**src/rtl/hazard_pkg.sv**
```systemverilog
// Shared opcodes, constants and types for the RV32I hazard controller.
package hazard_pkg;

  localparam logic [6:0] OP_LUI    = 7'b0110111;
  localparam logic [6:0] OP_AUIPC  = 7'b0010111;
  localparam logic [6:0] OP_JAL    = 7'b1101111;
  localparam logic [6:0] OP_JALR   = 7'b1100111;
  localparam logic [6:0] OP_BRANCH = 7'b1100011;
  localparam logic [6:0] OP_LOAD   = 7'b0000011;
  localparam logic [6:0] OP_STORE  = 7'b0100011;
  localparam logic [6:0] OP_IMM    = 7'b0010011;
  localparam logic [6:0] OP_OP     = 7'b0110011;

  localparam logic [31:0] NOP = 32'h0000_0013;

  typedef enum logic [1:0] {
    FWD_RF = 2'b00,
    FWD_MA = 2'b01,
    FWD_WB = 2'b10
  } fwd_sel_e;

  typedef enum logic {
    RUN      = 1'b0,
    MEM_WAIT = 1'b1
  } state_e;

  typedef struct packed {
    logic [4:0] rd;
    logic [4:0] rs1;
    logic [4:0] rs2;
    logic       writes_rd;
    logic       uses_rs1;
    logic       uses_rs2;
    logic       is_load;
    logic       is_mem;
  } fields_t;

endpackage

```
**src/rtl/hazard_ctrl_inst_fields.sv**
```systemverilog
// Register-field and operand-usage decode of one RV32I instruction word.
module inst_fields
  import hazard_pkg::*;
(
  input  logic [31:0] inst,
  output logic [4:0]  rd,
  output logic [4:0]  rs1,
  output logic [4:0]  rs2,
  output logic        writes_rd,
  output logic        uses_rs1,
  output logic        uses_rs2,
  output logic        is_load,
  output logic        is_mem
);

  logic [6:0] opcode;
  logic       has_rd;
  logic       unused_bits;

  assign opcode = inst[6:0];
  assign rd     = inst[11:7];
  assign rs1    = inst[19:15];
  assign rs2    = inst[24:20];
  assign unused_bits = ^{inst[31:25], inst[14:12]};

  // NOTE: every output of a combinational block gets a default first, so no path can infer a latch.
  always_comb begin
    has_rd   = 1'b0;
    uses_rs1 = 1'b1;
    uses_rs2 = 1'b0;
    is_load  = 1'b0;
    is_mem   = 1'b0;
    case (opcode)
      OP_LUI, OP_AUIPC, OP_JAL: begin
        has_rd   = 1'b1;
        uses_rs1 = 1'b0;
      end
      OP_JALR, OP_IMM: has_rd = 1'b1;
      OP_LOAD: begin
        has_rd  = 1'b1;
        is_load = 1'b1;
        is_mem  = 1'b1;
      end
      OP_OP: begin
        has_rd   = 1'b1;
        uses_rs2 = 1'b1;
      end
      OP_BRANCH: uses_rs2 = 1'b1;
      OP_STORE: begin
        uses_rs2 = 1'b1;
        is_mem   = 1'b1;
      end
      default: ;
    endcase
  end

  assign writes_rd = has_rd && (rd != 5'd0);

endmodule

```
**src/rtl/hazard_ctrl.sv**
```systemverilog
// Forwarding, load-use stall, branch flush and data-memory freeze control
// for the 5-stage RV32I pipeline, with a sticky memory-wait watchdog.
module hazard_ctrl
  import hazard_pkg::*;
#(
  parameter int TIMEOUT = 64,
  parameter int CNT_W   = 16
) (
  input  logic             clk,
  input  logic             reset,
  input  logic [31:0]      inst_Id,
  input  logic [31:0]      inst_Ex,
  input  logic [31:0]      inst_Ma,
  input  logic [31:0]      inst_Wb,
  input  logic             pc_sel,
  input  logic             dmem_ready,
  output logic [1:0]       fwd_a_sel,
  output logic [1:0]       fwd_b_sel,
  output logic             stall_if,
  output logic             stall_id,
  output logic             flush_id,
  output logic             bubble_ex,
  output logic             freeze,
  output logic             mem_timeout,
  output logic [CNT_W-1:0] stall_cnt,
  output logic [CNT_W-1:0] flush_cnt
);

  localparam int WAIT_W = $clog2(TIMEOUT + 1);
  localparam logic [WAIT_W-1:0] WAIT_MAX = WAIT_W'(TIMEOUT);

  localparam int S_ID = 0;
  localparam int S_EX = 1;
  localparam int S_MA = 2;
  localparam int S_WB = 3;

  logic [31:0] insts [4];
  fields_t     f     [4];

  assign insts[S_ID] = inst_Id;
  assign insts[S_EX] = inst_Ex;
  assign insts[S_MA] = inst_Ma;
  assign insts[S_WB] = inst_Wb;

  for (genvar s = 0; s < 4; s++) begin : g_dec
    inst_fields u_fields (
      .inst      (insts[s]),
      .rd        (f[s].rd),
      .rs1       (f[s].rs1),
      .rs2       (f[s].rs2),
      .writes_rd (f[s].writes_rd),
      .uses_rs1  (f[s].uses_rs1),
      .uses_rs2  (f[s].uses_rs2),
      .is_load   (f[s].is_load),
      .is_mem    (f[s].is_mem)
    );
  end

  // Not every decoded field is needed in every stage.
  logic unused_fields;
  assign unused_fields = ^{f[S_ID], f[S_EX], f[S_MA], f[S_WB]};

  // MA holds the younger result, so it wins over WB; writes_rd already excludes x0.
  function automatic fwd_sel_e pick_src(input logic [4:0] rs, input fields_t ma, input fields_t wb);
    if (ma.writes_rd && ma.rd == rs) return FWD_MA;
    if (wb.writes_rd && wb.rd == rs) return FWD_WB;
    return FWD_RF;
  endfunction

  fwd_sel_e fwd_a, fwd_b;
  logic     load_use, mem_busy, active;

  assign fwd_a = pick_src(f[S_EX].rs1, f[S_MA], f[S_WB]);
  assign fwd_b = pick_src(f[S_EX].rs2, f[S_MA], f[S_WB]);

  assign load_use = f[S_EX].is_load && f[S_EX].writes_rd &&
                    ((f[S_ID].uses_rs1 && f[S_ID].rs1 == f[S_EX].rd) ||
                     (f[S_ID].uses_rs2 && f[S_ID].rs2 == f[S_EX].rd));

  assign mem_busy = f[S_MA].is_mem && !dmem_ready;

  // Reset level gates every control output so the pipeline is quiet while reset is low.
  assign active = reset && !mem_busy;

  assign fwd_a_sel = reset ? fwd_a : FWD_RF;
  assign fwd_b_sel = reset ? fwd_b : FWD_RF;
  assign freeze    = reset && mem_busy;
  assign flush_id  = active && pc_sel;
  assign bubble_ex = active && (pc_sel || load_use);
  assign stall_if  = active && !pc_sel && load_use;
  assign stall_id  = stall_if;

  state_e            state;
  logic [WAIT_W-1:0] wait_cnt;

  // NOTE: sequential state uses non-blocking assignments so every register samples pre-edge values.
  always_ff @(posedge clk or negedge reset) begin
    if (!reset) begin
      state       <= RUN;
      wait_cnt    <= '0;
      mem_timeout <= 1'b0;
    end else begin
      case (state)
        RUN: begin
          if (mem_busy) begin
            state    <= MEM_WAIT;
            wait_cnt <= WAIT_W'(1);
          end
        end
        MEM_WAIT: begin
          if (dmem_ready) begin
            state    <= RUN;
            wait_cnt <= '0;
          end else if (wait_cnt != WAIT_MAX) begin
            wait_cnt <= wait_cnt + WAIT_W'(1);
            if (wait_cnt == WAIT_MAX - WAIT_W'(1)) mem_timeout <= 1'b1;
          end
        end
        default: state <= RUN;
      endcase
    end
  end

  always_ff @(posedge clk or negedge reset) begin
    if (!reset) begin
      stall_cnt <= '0;
      flush_cnt <= '0;
    end else begin
      if ((stall_if || freeze) && stall_cnt != '1) stall_cnt <= stall_cnt + CNT_W'(1);
      if (flush_id && flush_cnt != '1)             flush_cnt <= flush_cnt + CNT_W'(1);
    end
  end

endmodule
```
**config.mk**
```make
export PLATFORM = ihp-sg13g2
export DESIGN_NAME = hazard_ctrl
export DESIGN_NICKNAME = d
export VERILOG_FILES = /design/src/rtl/hazard_pkg.sv /design/src/rtl/hazard_ctrl_inst_fields.sv /design/src/rtl/hazard_ctrl.sv
export SDC_FILE = /design/constraint.sdc
export NUM_CORES = 1
export LEC_CHECK = 0
export BUFFER_PORTS_ARGS = -buffer_cell sg13g2_buf_2
export CORE_MARGIN = 24
export CORE_UTILIZATION = 45
export DETAILED_ROUTE_END_ITERATION = 16
export PLACE_DENSITY = 0.91
export SETUP_SLACK_MARGIN = 0.1
export SLEW_MARGIN = 20
export SYNTH_ARGS = -nofsm -noshare
export SYNTH_HDL_FRONTEND = slang
export SYNTH_SLANG_ARGS = --single-unit
```
**constraint.sdc**
```tcl
create_clock -name clk -period 1.6 [get_ports clk]
set_input_delay 0.08 -clock clk [delete_from_list [all_inputs] [get_ports clk]]
set_output_delay 0.08 -clock clk [all_outputs]
set_load 0.01 [all_outputs]
```
==> results of run 1 <==
worst max-delay path: cells and delay by family (launching register included):
family                    cells  cell delay, ns
and+or+nand+nor               6            0.87
xor gates and xnor gates      1            0.09
DFF                           1            0.22
buffers and inverters         1            0.11
through the flow:
step           std cells  hold slack [ns]  setup WS [ns]  cell area (sq um)  power (mW)
3_5_place_dp         392            0.289         0.0925               5490        1.88
3_3_place_gp         392            0.276          0.127               5490        1.86
6_report             409           0.0816          0.180               5680        2.33
2_1_floorplan        274            0.177          0.147               4460        1.69
4_1_cts              408           0.0678          0.102               5660        2.33
5_1_grt              409           0.0806          0.102               5680        2.42
power by group through the flow:
stage,clock network (mW),registers (mW),logic [mW]
final,0.457,1.57,0.297
after CTS,0.467,1.57,0.297
after floorplan,0,1.59,0.108
after detailed placement,0,1.58,0.297
after global routing,0.509,1.58,0.326
after global placement,0,1.58,0.281
path summary, 6_finish.rpt:
check / slack, ns / cells past startpoint / to
min in group asynchronous: 0.28 / 2 / stall_cnt[4]
setup / recovery: 0.18 / 8 / flush_cnt[10]
setup reg to reg: 0.18 / 8 / flush_cnt[10]
hold reg to reg: 0.30 / 1 / mem_timeout
max in group asynchronous: 0.60 / 5 / flush_cnt[9]
hold / removal: 0.08 / 3 / state
cell families (layout without fill, tap and decap cells):
kind of cell	count (synthesis)	in the layout	share of synthesized area (%)
compound gates	33	33	7.21
xor+xnor	51	51	16.6
buf+inv	20	155	3.01
flops	41	41	45.1
mux	4	4	1.63
simple gates	125	125	26.5
placed cells by master (no fill, tap or decap):
master    Yosys  routed
a21o_1        2       2
a21oi_1      12      12
a221oi_1      2       2
a22oi_1       2       2
and2_1        5       5
and3_1        2       2
and4_1        6       6
buf_1         2      14
buf_2         1     109
buf_4         2      10
dfrbpq_1     41      39
dfrbpq_2      0       2
inv_1        15      22
mux2_1        4       4
nand2_1      22      22
nand2b_1      3       3
nand2b_2      2       2
nand3_1      16      16
nand3b_1      2       2
nand4_1      20      20
nor2_1       21      21
nor2b_1       5       5
nor3_1       11      11
nor4_1        4       4
nor4_2        1       1
o21ai_1      15      15
or2_1         2       2
or2_2         1       1
or3_1         2       2
xnor2_1      27      27
xor2_1       24      24
registers in the layout, summed over array words and instances, names as in the netlist:
name         cells
flush_cnt       16
mem_timeout      1
stall_cnt       16
state            1
wait_cnt         7
layer usage:
metal | GRT usage [%] | vias to the layer above
Metal3 | 10.2 | 72
Metal2 | 18.1 | 1077
Metal5 | 0 | -
Metal1 | - | 1251
Metal4 | 0.379 | 0
timing repair:
| action | CTS | global route |
|---|---|---|
| hold buffers | 0 | 0 |
| endpoints found under the setup margin | 7 | 14 |
| cloned | 0 | 0 |
| endpoints found under the hold margin | 0 | 0 |
| setup buffers | 0 | 1 |
| gates resized for setup | 1 | 4 |
| pin swaps | 0 | 1 |
area by class of cell:
class                           count  share of cell area [%]
Inverter                           15                    1.44
Timing Repair Buffer              124                    19.5
Sequential cell                    41                    35.4
Clock inverter                      7                   0.671
Multi-Input combinational cell    213                    40.7
Clock buffer                        9                    2.30
==> results.toml, run 1 <==
[route]
drcViolationCount = 0
drtPass1Iterations = 4
avgViaCountPerCell = 5.87
vias = 2400
wl_metal2_um = 6190
ant_nets = 0
wl_per_cell_um = 27.1
wl_metal4_um = 355
drt-initial-drc-count = 214
highest_layer = "Metal4"
wl_metal3_um = 4540
drt-total-wl_um = 11100

[floorplan]
die_h_um = 148
core-area_sq_um = 9390
die_area_sq_um = 21800
core.rowCount = 25
io-pin-count = 174
die_w_um = 148
start_util_pct = 47.5
taps = 0

[placed_design]
routabilityCongestion = 0.587
portBuffers = 108
post-dp-hpwl_um = 9450

[clocking]
htreeDepth = 3
cts_tree = "built"
cts_root_buf = "buf_4"
clock_latency_ns = 0.23
cts_buffers = 9
cts_sinks = 41
cts-root-to-sink-buffers = 2
clkSlewWorstSetupHoldPaths_ns = 0.05

[power]
powerDensity_nw_per_um2 = 410
combPwrFrac_pct = 12.8
p_int_mw = 1.88
p_leak_nw = 263
p_sw_uw = 449
clock_power_share_pct = 19.6
power_frac_seq_pct = 67.6
switching_share_pct = 19.3
vdd_drop_max_uv = 5230

[synthesis]
synth_fp_nets = 406
synth-seq-cells = 41
synth_common_cells = "41 x dfrbpq_1, 27 x xnor2_1, 24 x xor2_1"
synth_area_leaders = "dfrbpq_1 45%, xnor2_1 8.8%, xor2_1 7.8%"
synth.most_common_cell = "dfrbpq_1"
synth_top_area_share_pct = 45.1
ys_types = 30
syn_area_sq_um = 4460
netlist_instances = 274
ys_seq_area_share_pct = 45.1
synthFlopType = "dfrbpq_1"
synth_top_cell_by_area = "dfrbpq_1"
yosys_warnings = 1
avgSynthCellArea_sq_um = 16.3

[worst_setup_path]
endpoint_kind = "flop"
crit_chain = "and4_1, and4_1, and4_1, and4_1, nor2_1, buf_2, nand4_1, xnor2_1"
cp-start-kind = "flop"
required_ns = 1.70
crit_path_max_incr_delay_ns = 0.22
cp_common_cell = "and4_1"
cp-startpoint = "flush_cnt[3]"
crit_type = "reg -> reg"
crit_fanout = 6
r2r_start = "flush_cnt[3]"
cp_slowest_cell = "dfrbpq_1"
arrival_ns = 1.52

[timing]
finalSetupTns_ns = 0
rsz0062_at_grt = "no"
finalSetupViolCount = 0
fmax_ghz = 0.704
report.final.slew_viol_count = 0
finClkSkew_ns = 0.00516
hold_viol_final = 0
drv_fanout = 0
worstMarginPinSlew_ns = 0.389
relSlewSlack_pct = 84.5
post-route-min-period_ns = 1.42
fin_crit_sh_pct = 88.7

[final_layout]
multi_input_area_sq_um = 2310
fillers = 498
area_growth_syn_to_layout_pct = 27.5
antennaDiodeCount = 0
regArea_sq_um = 2010
nets = 536
finalCoreUtilization_pct = 60.5
drive_above_1_share_pct = 30.6

[global_route]
grt_max_degree = 9
gr-total-overflow = 0
track_usage_pct = 6.94
grt_pass1_vias = 2447
antenna_found_initial = 0
grt_pass1_wl_um = 16700

[min_path]
hold_class = "in -> reg"
hp-start = "inst_Ma[1]"

[flow_run]
maxCapViolCount = 0

[status]
status = "finished, final reports clean"
(Power assumes the default switching activity.)
==> run 2, diff against run 1 <==
CORE_MARGIN = not set   (was 24)
clock period = 1.5 ns   (was 1.6 ns; I/O delays follow)
==> results.toml, run 2 (same netlist as run 1, synthesis figures left out) <==
[final_layout]
final_common_cell = "buf_2"
multi_input_area_sq_um = 2310
stdcell_count = 410
regArea_sq_um = 2020
top_regs = "flush_cnt x16, stall_cnt x16, wait_cnt x7"
drive_above_1_share_pct = 31.7
fillers = 492
antennaDiodeCount = 0
area_growth_syn_to_layout_pct = 27.9
nets = 537
final_cell_mix = "112 x buf_2, 37 x dfrbpq_1, 27 x xnor2_1"

[timing]
drv_fanout = 0
setup_slack_ns = 0.177
finClkSkew_ns = 0.00422
relSlewSlack_pct = 84.7
worstMarginPinSlew_ns = 0.384
post-route-min-period_ns = 1.32
fin_crit_sh_pct = 88.2
finalSetupTns_ns = 0
report.final.slew_viol_count = 0
whs_ns = 0.0744
hold_viol_final = 0
finalSetupViolCount = 0
rsz0062_at_grt = "no"
fmax_ghz = 0.756

[flow_run]
maxCapViolCount = 0

[floorplan]
die_h_um = 135
die_w_um = 135
core-area_sq_um = 9340
taps = 0
die_area_sq_um = 18100
io-pin-count = 174
core.rowCount = 25
start_util_pct = 47.7

[placed_design]
routabilityCongestion = 0.599
place_inst = 392
portBuffers = 108
pre_cts_ws_ns = 0.0271
post-dp-hpwl_um = 8570

[worst_setup_path]
cp_slowest_cell = "dfrbpq_2"
crit_fanout = 6
crit_chain = "and4_1, and4_1, and4_1, and4_1, nor2_1, buf_2, nand4_1, xnor2_1"
crit_type = "reg -> reg"
cp-start-kind = "flop"
cp_common_cell = "and4_1"
path_delay_family = "simple AND/OR/NAND/NOR gates"
arrival_ns = 1.42
cp_num_buf_inv = 1
required_ns = 1.59
endpoint_kind = "flop"
crit_path_max_incr_delay_ns = 0.21

[clocking]
cts_root_buf = "buf_4"
cts_buffers = 9
cts-root-to-sink-buffers = 2
clkSlewWorstSetupHoldPaths_ns = 0.04
cts_sinks = 41
cts_tree = "built"
htreeDepth = 3
clock_latency_ns = 0.22

[route]
drtPass1Iterations = 4
drt-initial-drc-count = 162
ant_nets = 0
wl_metal3_um = 3830
drt-total-wl_um = 10000
wl_per_cell_um = 24.5
avgViaCountPerCell = 5.80
wl_metal4_um = 522
vias = 2379
drcViolationCount = 0
wl_metal2_um = 5690

[global_route]
grt_max_degree = 9
track_usage_pct = 7.69
grt_pass1_vias = 2387
antenna_found_initial = 0
grt_pass1_wl_um = 15400
gr-total-overflow = 0

[power]
powerDensity_nw_per_um2 = 435
vdd_drop_max_uv = 5890
p_leak_nw = 261

[status]
status = "finished, final reports clean"

[min_path]
hold_class = "in -> reg"
-- run 2: worst register-to-register path, stage by stage (launching register included) --
cell and delay [ns]:
dfrbpq_2 0.21, and4_1 0.18, and4_1 0.16, and4_1 0.16
and4_1 0.17, nor2_1 0.05, buf_2 0.11, nand4_1 0.06
xnor2_1 0.09
-- run 2: worst paths after layout --
path / startpoint / cells after the start / slack [ns] / to
max in group asynchronous: reset / 5 / 0.55 / flush_cnt[14]
worst min-delay path: inst_Ma[1] / 3 / 0.07 / state
worst min register to register: flush_cnt[3] / 1 / 0.29 / flush_cnt[3]
worst max register to register: flush_cnt[2] / 8 / 0.18 / flush_cnt[10]
min in group asynchronous: reset / 1 / 0.09 / wait_cnt[0]
worst max-delay path: flush_cnt[2] / 8 / 0.18 / flush_cnt[10]
-- run 2: cell type report --
type / instances / area share, %
clock inverter: 7 / 0.669
inverter: 15 / 1.43
sequential: 41 / 35.4
multi-input combinational: 213 / 40.6
clock buffer: 9 / 2.29
timing repair buffer: 125 / 19.6
-- run 2: routing by layer --
metal | global-route usage (%) | vias up | share of wire [%]
Metal4 | 0.286 | 0 | 5.2
Metal3 | 10.7 | 82 | 38
Metal5 | 0 | - | 0
Metal2 | 21.1 | 1042 | 57
Metal1 | - | 1255 | -
-- run 2: stage by stage --
stage | total power, mW | util [%] | instance area, sq um
2_1_floorplan | 1.81 | - | 4460
3_3_place_gp | 1.99 | 58.9 | 5500
3_5_place_dp | 2.01 | 58.9 | 5500
4_1_cts | 2.48 | 60.7 | 5670
5_1_grt | 2.57 | 61.0 | 5700
6_report | 2.48 | 61.0 | 5700
-- run 2: where the power goes --
group | switching [mW] | internal, mW | total (mW)
clock | 0.247 | 0.234 | 0.482
sequential | 0.0644 | 1.61 | 1.67
combinational | 0.155 | 0.171 | 0.326
total | 0.467 | 2.01 | 2.48
-- run 2: timing repair --
action / 4_1_cts / 5_1_grt
setup buffers: 0 / 2
setup endpoints to repair: 8 / 14
pin swaps: 0 / 2
hold buffers: 0 / 0
gates resized for setup: 2 / 3
==> run 3, diff against run 2 <==
ABC_AREA = 1   (was not set)
CORE_UTILIZATION = 47   (was 45)
==> results.toml, run 3 <==
[status]
status = "finished with violations"
violations = "setup timing"

[global_route]
grt_pass1_wl_um = 20400
antenna_found_initial = 0
gr-total-overflow = 0
track_usage_pct = 9.23
grt_max_degree = 9
grt_pass1_vias = 3201

[worst_setup_path]
endpoint_kind = "flop"
crit_type = "reg -> reg"
arrival_ns = 1.81
cp-start-kind = "flop"
crit_fanout = 2
required_ns = 1.61

[final_layout]
antennaDiodeCount = 0
area_growth_syn_to_layout_pct = 38.8
top_regs = "flush_cnt x16, stall_cnt x16, wait_cnt x7"
drive_above_1_share_pct = 36.2
final_cell_mix = "121 x buf_2, 71 x buf_1, 45 x nand2_2"
nets = 694
design_area_sq_um = 7040
fillers = 518
stdcell_count = 567
final_common_cell = "buf_2"

[timing]
fmax_ghz = 0.591
fin_crit_sh_pct = 113
worstMarginPinSlew_ns = 0.255
post-route-min-period_ns = 1.69
hold_viol_final = 0
setup_slack_ns = -0.193
whs_ns = 0.0644
rsz0062_at_grt = "yes"
relSlewSlack_pct = 89.8
drv_fanout = 0
finClkSkew_ns = 0.00780
finalSetupViolCount = 30
report.final.slew_viol_count = 0

[power]
powerDensity_nw_per_um2 = 366
finalPower_mw = 2.57
p_leak_nw = 266
vdd_drop_max_uv = 4980

[synthesis]
yosys_warnings = 1
avgSynthCellArea_sq_um = 14.1
synth_area_leaders = "dfrbpq_1 40%, xor2_1 8.0%, nand2_1 7.7%"
ys_seq_area_share_pct = 39.6
synth_common_cells = "54 x nand2_1, 41 x dfrbpq_1, 41 x nand3_1"
netlist_instances = 359
synth_fp_nets = 491
ys_types = 25
synth.most_common_cell = "nand2_1"
synth_top_cell_by_area = "dfrbpq_1"
synth_top_area_share_pct = 39.6
synth-seq-cells = 41
synthFlopType = "dfrbpq_1"
syn_area_sq_um = 5070

[clocking]
cts_root_buf = "buf_4"
cts_tree = "built"
cts-root-to-sink-buffers = 2
htreeDepth = 3
cts_buffers = 9
clkSlewWorstSetupHoldPaths_ns = 0.05
holdBufCountCts = 0
cts_sinks = 41
clock_latency_ns = 0.24

[route]
drcViolationCount = 0
wl_metal4_um = 619
drt-total-wl_um = 13200
drt-initial-drc-count = 224
vias = 3197
avgViaCountPerCell = 5.64
wl_metal3_um = 5930
ant_nets = 0
wl_metal2_um = 6680
drtPass1Iterations = 4
wl_per_cell_um = 23.3

[floorplan]
start_util_pct = 48.2
io-pin-count = 174
core-area_sq_um = 10500
die_h_um = 139
taps = 0
die_area_sq_um = 19300
core.rowCount = 27
die_w_um = 139

[placed_design]
portBuffers = 108
pre_cts_ws_ns = -0.0840
routabilityCongestion = 0.646
place_inst = 501
post-dp-hpwl_um = 9960
dpl-instance-area_sq_um = 6350

[flow_run]
maxCapViolCount = 0

[min_path]
hold_class = "in -> reg"
[run 3: path summary, 6_finish.rpt]
path / slack (ns) / end / cells past startpoint / from
max in group asynchronous: 0.76 / flush_cnt[9] / 4 / reset
min in group asynchronous: 0.22 / flush_cnt[3] / 2 / reset
setup reg to reg: -0.19 / flush_cnt[4] / 19 / flush_cnt[0]
hold / removal: 0.06 / state / 3 / inst_Ma[1]
hold reg to reg: 0.28 / mem_timeout / 1 / mem_timeout
setup / recovery: -0.19 / flush_cnt[4] / 19 / flush_cnt[0]
[run 3: cell type report]
type	instances	area, sq um	area share (%)
multi-input cells	278	2870	40.8
flip-flops and latches	41	2020	28.7
repair buffers	200	1800	25.6
inverters	32	180	2.55
clock buffers	9	131	1.86
clock inverters	7	38.1	0.541
[run 3: critical path, stage by stage (launching register included)]
cell	delay, ns
dfrbpq_2	0.20
nand2_2	0.07
nor2b_2	0.07
nand2_2	0.07
buf_1	0.08
buf_1	0.07
buf_1	0.06
buf_1	0.06
buf_1	0.06
buf_1	0.07
buf_2	0.08
buf_2	0.08
buf_2	0.07
buf_1	0.07
buf_1	0.07
buf_1	0.07
buf_2	0.07
xnor2_1	0.08
nand3_1	0.11
nand2_1	0.07
[run 3: per-layer routing]
layer | vias to the layer above | part of all wire, % | global-route usage, %
Metal1 | 1617 | - | -
Metal2 | 1461 | 50 | 23.6
Metal3 | 115 | 45 | 14.3
Metal4 | 4 | 4.7 | 0.242
Metal5 | - | 0.030 | 0
[run 3: metrics by stage]
| step | setup TNS, ns | utilization, % |
|---|---|---|
| 3_3_place_gp | 0 | 60.3 |
| 2_1_floorplan | -3.02 | - |
| 3_5_place_dp | -1.01 | 60.3 |
| 5_1_grt | -4.92 | 66.9 |
| 6_report | -1.39 | 66.9 |
| 4_1_cts | -0.0117 | 65.9 |
[run 3: logic make-up after synthesis]
group	count (synthesis)	synth area share [%]
compound gates	29	5.33
flops	41	39.6
simple gates	201	35.8
xor+xnor	48	13.7
buf+inv	40	5.54
[run 3: repair_timing]
action	CTS	global route
cloned	0	0
gates resized for setup	22	15
setup buffers	44	6
setup endpoints to repair	30	32
pin swaps	9	27
[run 3: power by group]
group / switching (mW) / total, mW / internal (mW)
registers: 0.0410 / 1.64 / 1.60
logic: 0.220 / 0.439 / 0.218
clock network: 0.264 / 0.498 / 0.234
